===== src/rtl/lcd_frame_driver.sv =====
// rtl/lcd_frame_driver.sv - character LCD refresh engine: power-up wait, init commands, continuous frame-buffer refresh
module lcd_frame_driver #(
    parameter int CLK_DIV  = 3,
    parameter int E_HIGH   = 1,
    parameter int COLS     = 16,
    parameter int ROWS     = 2,
    parameter int PWR_WAIT = 4,
    parameter int CLR_WAIT = 2,
    localparam int CELLS   = ROWS * COLS,
    localparam int AW      = (CELLS > 1) ? $clog2(CELLS) : 1
) (
    input  logic          clk,
    input  logic          rst,
    input  logic          wr_en,
    input  logic [AW-1:0] wr_addr,
    input  logic [7:0]    wr_data,
    input  logic          reinit,
    output logic          LCD_RS,
    output logic          LCD_RW,
    output logic          LCD_E,
    output logic [7:0]    LCD_DATA,
    output logic          init_done,
    output logic          frame_done
);

    localparam int DW   = $clog2(CLK_DIV);
    localparam int CW   = (COLS > 1) ? $clog2(COLS) : 1;
    localparam int RW   = (ROWS > 1) ? $clog2(ROWS) : 1;
    localparam int WMAX = ((PWR_WAIT > CLR_WAIT) ? PWR_WAIT : CLR_WAIT) + 1;
    localparam int WW   = $clog2(WMAX + 1);

    localparam logic [DW-1:0] DIV_LAST = DW'(CLK_DIV - 1);
    localparam logic [DW-1:0] E_LAST   = DW'(E_HIGH);
    localparam logic [CW-1:0] COL_LAST = CW'(COLS - 1);
    localparam logic [RW-1:0] ROW_LAST = RW'(ROWS - 1);
    localparam logic [WW-1:0] PWR_LAST = WW'((PWR_WAIT > 0) ? PWR_WAIT - 1 : 0);
    localparam logic [WW-1:0] CLR_N    = WW'(CLR_WAIT);
    localparam logic [AW:0]   CELLS_W  = (AW+1)'(CELLS);

    typedef enum logic [1:0] {PWRUP, INIT, ADDR, CHAR} state_t;

    state_t          state_q, state_d;
    logic [DW-1:0]   div_q, div_d;
    logic [RW-1:0]   row_q, row_d;
    logic [CW-1:0]   col_q, col_d;
    logic [2:0]      idx_q, idx_d;
    logic [WW-1:0]   wait_q, wait_d;
    logic            rs_q, rs_d;
    logic [7:0]      data_q, data_d;
    logic            e_q, e_d;
    logic            init_done_q, init_done_d;
    logic            frame_done_q, frame_done_d;
    logic            reinit_q, reinit_d;
    logic            step_end;
    logic [7:0]      buf_q [CELLS];

    function automatic logic [7:0] init_cmd(input logic [2:0] i);
        case (i)
            3'd0, 3'd1: return 8'h38;
            3'd2:       return 8'h0C;
            3'd3:       return 8'h01;
            default:    return 8'h06;
        endcase
    endfunction

    function automatic logic [7:0] addr_cmd(input logic [RW-1:0] r);
        case (2'(r))
            2'd0:    return 8'h80;
            2'd1:    return 8'hC0;
            2'd2:    return 8'h94;
            default: return 8'hD4;
        endcase
    endfunction

    function automatic logic [AW-1:0] cell_idx(input logic [RW-1:0] r, input logic [CW-1:0] c);
        return AW'(int'(r) * COLS + int'(c));
    endfunction

    assign step_end = (div_q == DIV_LAST);

    // The bus for the coming step is computed at the edge that starts it, so it holds for the full step.
    always_comb begin
        state_d      = state_q;
        row_d        = row_q;
        col_d        = col_q;
        idx_d        = idx_q;
        wait_d       = wait_q;
        rs_d         = rs_q;
        data_d       = data_q;
        init_done_d  = init_done_q;
        frame_done_d = 1'b0;
        reinit_d     = reinit_q | reinit;
        div_d        = step_end ? '0 : div_q + 1'b1;
        e_d          = (div_d != '0) && (div_d <= E_LAST);
        if (step_end) begin
            reinit_d = 1'b0;
            if (reinit_q || reinit) begin
                state_d     = INIT;
                idx_d       = '0;
                wait_d      = '0;
                rs_d        = 1'b0;
                data_d      = init_cmd(3'd0);
                init_done_d = 1'b0;
            end else begin
                case (state_q)
                    PWRUP: begin
                        if (wait_q >= PWR_LAST) begin
                            state_d = INIT;
                            idx_d   = '0;
                            wait_d  = '0;
                            rs_d    = 1'b0;
                            data_d  = init_cmd(3'd0);
                        end else begin
                            wait_d = wait_q + 1'b1;
                        end
                    end
                    INIT: begin
                        if (idx_q == 3'd3 && wait_q < CLR_N) begin
                            wait_d = wait_q + 1'b1;
                        end else if (idx_q == 3'd4) begin
                            state_d     = ADDR;
                            row_d       = '0;
                            init_done_d = 1'b1;
                            rs_d        = 1'b0;
                            data_d      = addr_cmd('0);
                        end else begin
                            idx_d  = idx_q + 1'b1;
                            wait_d = '0;
                            rs_d   = 1'b0;
                            data_d = init_cmd(idx_d);
                        end
                    end
                    ADDR: begin
                        state_d      = CHAR;
                        col_d        = '0;
                        rs_d         = 1'b1;
                        data_d       = buf_q[cell_idx(row_q, '0)];
                        frame_done_d = (row_q == ROW_LAST) && (COLS == 1);
                    end
                    CHAR: begin
                        if (col_q == COL_LAST) begin
                            state_d = ADDR;
                            col_d   = '0;
                            row_d   = (row_q == ROW_LAST) ? '0 : row_q + 1'b1;
                            rs_d    = 1'b0;
                            data_d  = addr_cmd(row_d);
                        end else begin
                            col_d        = col_q + 1'b1;
                            rs_d         = 1'b1;
                            data_d       = buf_q[cell_idx(row_q, col_d)];
                            frame_done_d = (row_q == ROW_LAST) && (col_d == COL_LAST);
                        end
                    end
                    default: state_d = PWRUP;
                endcase
            end
        end
    end

    always_ff @(posedge clk) begin
        if (rst) begin
            state_q      <= PWRUP;
            div_q        <= '0;
            row_q        <= '0;
            col_q        <= '0;
            idx_q        <= '0;
            wait_q       <= '0;
            rs_q         <= 1'b0;
            data_q       <= 8'h00;
            e_q          <= 1'b0;
            init_done_q  <= 1'b0;
            frame_done_q <= 1'b0;
            reinit_q     <= 1'b0;
        end else begin
            state_q      <= state_d;
            div_q        <= div_d;
            row_q        <= row_d;
            col_q        <= col_d;
            idx_q        <= idx_d;
            wait_q       <= wait_d;
            rs_q         <= rs_d;
            data_q       <= data_d;
            e_q          <= e_d;
            init_done_q  <= init_done_d;
            frame_done_q <= frame_done_d;
            reinit_q     <= reinit_d;
        end
    end

    always_ff @(posedge clk) begin
        if (rst) begin
            for (int i = 0; i < CELLS; i++) buf_q[i] <= 8'h20;
        end else if (wr_en && ({1'b0, wr_addr} < CELLS_W)) begin
            buf_q[wr_addr] <= wr_data;
        end
    end

    assign LCD_RS     = rs_q;
    assign LCD_RW     = 1'b0;
    assign LCD_E      = e_q;
    assign LCD_DATA   = data_q;
    assign init_done  = init_done_q;
    assign frame_done = frame_done_q;

endmodule


===== config.mk =====
export PLATFORM = asap7
export DESIGN_NAME = lcd_frame_driver
export DESIGN_NICKNAME = d
export VERILOG_FILES = /design/src/rtl/lcd_frame_driver.sv
export SDC_FILE = /design/constraint.sdc
export NUM_CORES = 1
export LEC_CHECK = 0
export BUFFER_PORTS_ARGS = -buffer_cell BUFx2_ASAP7_75t_R
export CAP_MARGIN = 40
export CORE_ASPECT_RATIO = 1.75
export CORE_MARGIN = 1.5
export CORE_UTILIZATION = 40
export CORNER = BC
export DETAILED_ROUTE_END_ITERATION = 16
export PLACE_DENSITY = 0.55
export SLEW_MARGIN = 0
export SYNTH_ARGS = -nofsm -noshare
export SYNTH_HDL_FRONTEND = slang
export SYNTH_SLANG_ARGS = --single-unit
export TNS_END_PERCENT = 50

===== constraint.sdc =====
# times in ps, capacitances in fF
create_clock -name clk -period 214 [get_ports clk]
set_clock_uncertainty 10 [all_clocks]
set_input_delay 32.1 -clock clk [delete_from_list [all_inputs] [get_ports clk]]
set_output_delay 32.1 -clock clk [all_outputs]
set_load 5 [all_outputs]

==> impl_results.md <==
- H-tree lvl count: 1
- Fin. max-slew vios: 0
- CP Class: reg -> reg
- Total grt overflow: 0
- HP Class: in -> reg
- FF+latch count, synth: 283
- Clock transition at path regs: 17 ps
- Placer Congestion: 0.623
- Final WL: 5900 um
- Simple-gate share of the synthesized area: 0.193
- Placed insts: 2004
- Inserted Clock Buffers: 16
- WL M2: 2080 um
- Detailed Place HPWL: 4250 um
- Failing checks: negative setup slack
- Slew @ Worst Pin: 233 ps
- Via count: 15900
- CP startpoint: col_q[1]
- Clock Latency Late Sink: 68 ps
- Clock share of power: 0.415
- Logic pwr share: 0.061
- Count of TritonRoute iterations in the first routing pass: 4
- Antenna-violating nets left: 0
- # clock sinks: 283
- Final Hold Fails: 0
- Final net count: 1824
- Area grow syn2layout: 11.8%
- Netlist Area Pre-Place: 211 um^2
- Compound-gate portion of the synthesized area: 0.313
- Max-cap violation count: 0
- Ranking of synthesized cells by area: DFFHQNx1, OA21x2, OA211x2
- Drt wl/cell: 2.89 um
- Post-Syn Nets: 1734
- Clock Path Buffers: 3
- Most frequent cells after synthesis: DFFHQNx1, INVx1, OA21x2
- Ys Warns: 1
- CP top delay family: simple AND/OR/NAND/NOR gates
- IO Port Bufs: 28
- DRC: 0
- Adder-Cell Fraction of Synth Area: 0
- Peak supply drop: 0.00647 V
- FFs w/ async S/R, synth: 0
- Drt initial violations: 309
- Minimum clock period: 264 ps
- Mapped Avg Cell Area: 0.123 um^2
- Switching Fraction: 0.238
- RSZ-0062 raised after global routing: yes
- Worst r2r src: col_q[1]
- Crit-path cells: BUFx3 -> BUFx6f -> NAND2x1 -> OA211x2 -> OR3x1 -> AND3x1 -> OR4x1 -> AND5x1 -> AO221x1
- Final period utilization: 1.23
- IO Count: 30
- Full die area: 679 um^2
- Final hold slack: 4.49 ps
- Crit path capture type: flip-flop
- Max Fclk: 3790 MHz
- Startpoint Class: flip-flop
- Peak per-stage delay on the critical path: 55 ps
- Final cell count without fillers: 2039
- Ys flop type: DFFHQNx1
- GRT Util Overall: 0.102
- Via-per-instance ratio: 7.79
- Share of power burned in registers: 0.524
- Setup-failing EPs final: 12
- Slowest CP cell: DFFHQNx3
- LEAKAGE: 183 nW
- Yosys cell types: 38
- Critical Path Fanout Max: 25
- Worst R2R Setup Slack: -50 ps
- Most frequent cell after synthesis: DFFHQNx1
- Status: complete, but fails checks
- Fin worst setup slack: -49.8 ps
- Starting Density: 0.407
- Yosys top cell area share: 0.392
- Die height: 33.4 um
- Max_slew headroom: 0.273
- Layout cell share with drive strength beyond 1: 0.339
- Largest family of logic cells by synthesized area: compound AO/OA/AOI/OAI gates
- PwrDens: 16500 mW/mm^2
- Worst slack at placement: -48.0 ps
- Hold Path Origin: wr_data[5]
- Register area share after synthesis: 0.392
- P_int: 0.00297 W
- Core box area: 518 um^2
- Psw: 0.000925 W
- Inserted Diodes: 0
- First-pass GRT wire length: 8580 um
- CP required: 266 ps
- Final Core Density: 0.454
- Post-synthesis xor/xnor area fraction: 0.00242
- Critical Path AT: 316 ps
- DR WL M3: 3280 um
- CP Buf/Inv Count: 2
- # rows: 111
- Syn Inst Count: 1717
- M4 routed WL: 401 um
- CTS root buf: BUFx8
- CTS tree: done
- Number of global-route vias before repair: 14100
- Largest net degree at the start of global routing: 58
- Die width: 20.3 um
- Yosys top cell by area: DFFHQNx1
-- placed cells by master (no fill, tap or decap), types with 2 or more instances in the layout --
cell / instances
OR3x1: 87
BUFx12f: 2
OAI21x1: 120
OR4x1: 16
BUFx24: 2
AO32x1: 5
BUFx6f: 56
BUFx4f: 4
INVx1: 197
NAND3x1: 5
AO221x1: 10
NAND2x2: 2
AND2x4: 2
NOR2x2: 2
BUFx2: 32
AND2x2: 21
AOI211x1: 3
BUFx16f: 14
BUFx4: 2
BUFx3: 127
INVx3: 4
BUFx8: 3
AO22x1: 2
AO21x1: 158
NOR2x1: 23
AND3x1: 141
OR2x2: 10
OA21x2: 190
NAND2x1: 129
AND4x1: 10
OA211x2: 122
AOI22x1: 2
DFFHQNx1: 281
XNOR2x1: 2
AOI21x1: 6
INVx2: 11
-- repair_timing --
item	CTS	global route
gates resized for setup	10	11
endpoints found under the setup margin	11	13
endpoints found under the hold margin	13	2
gates cloned	1	1
setup buffers	1	1
pin swaps	5	3
hold buffers	1	2
-- logic make-up after synthesis --
| logic type | count (synthesis) |
|---|---|
| compound gates | 622 |
| simple gates | 451 |
| buf+inv | 357 |
| flops | 283 |
| xor+xnor | 3 |
| other cells | 1 |
-- cell type report --
cell class / count / area (um^2)
sequential: 283 / 82.6
multi-input combinational: 1076 / 107
clock buffer: 23 / 6.43
fill: 2621 / 283
tie: 1 / 0.0437
tap: 222 / 6.47
inverter: 209 / 9.36
timing repair buffer: 220 / 22.5
clock inverter: 5 / 0.671
-- through the flow --
| stage | power [W] | instance area [um^2] | TNS (ps) |
|---|---|---|---|
| floorplan | 0.00229 | 211 | -201 |
| global placement | 0.00235 | 227 | -483 |
| detailed placement | 0.00235 | 227 | -492 |
| CTS | 0.00391 | 235 | -387 |
| global route | 0.00397 | 235 | -421 |
| finish | 0.00389 | 235 | -406 |
-- path summary, 6_finish.rpt --
| check | end | depth (start not counted) |
|---|---|---|
| min reg2reg | init_done | 1 |
| min | buf_q[15][5] | 3 |
| max reg2reg | LCD_DATA[3] | 9 |
| max | LCD_DATA[3] | 9 |
-- worst reg2reg max path, delay by kind of cell (launching register included) --
kind            cells  stage delay (ps)
compound gates      2               50
buf+inv             2               42
flops               1               55
simple gates        5              103
-- per-layer routing --
layer  vias to the layer above  track usage  share of wire
M7                           -            0              0
M6                           0            0              0
M5                           0       0.0193          0.023
M4                          73       0.0132          0.068
M3                         813        0.243           0.56
M2                        8935        0.213           0.35
M1                        6056            -              -
-- power by group through the flow --
stage	logic [W]	registers, W	clock network [W]
floorplan	0.000186	0.00211	0
detailed placement	0.000237	0.00211	0
global placement	0.000236	0.00211	0
global route	0.000248	0.00204	0.00168
CTS	0.000238	0.00204	0.00163
finish	0.000238	0.00204	0.00162
-- sequential cells by signal (all words and copies together) (netlist names), named ones only --
signal      count
LCD_RS          1
wait_q          2
row_q           1
state_q         2
frame_done      1
idx_q           3
buf_q         256
reinit_q        1
col_q           4
div_q           2
init_done       1
LCD_DATA        8
Power figures use the tool's default switching activity.
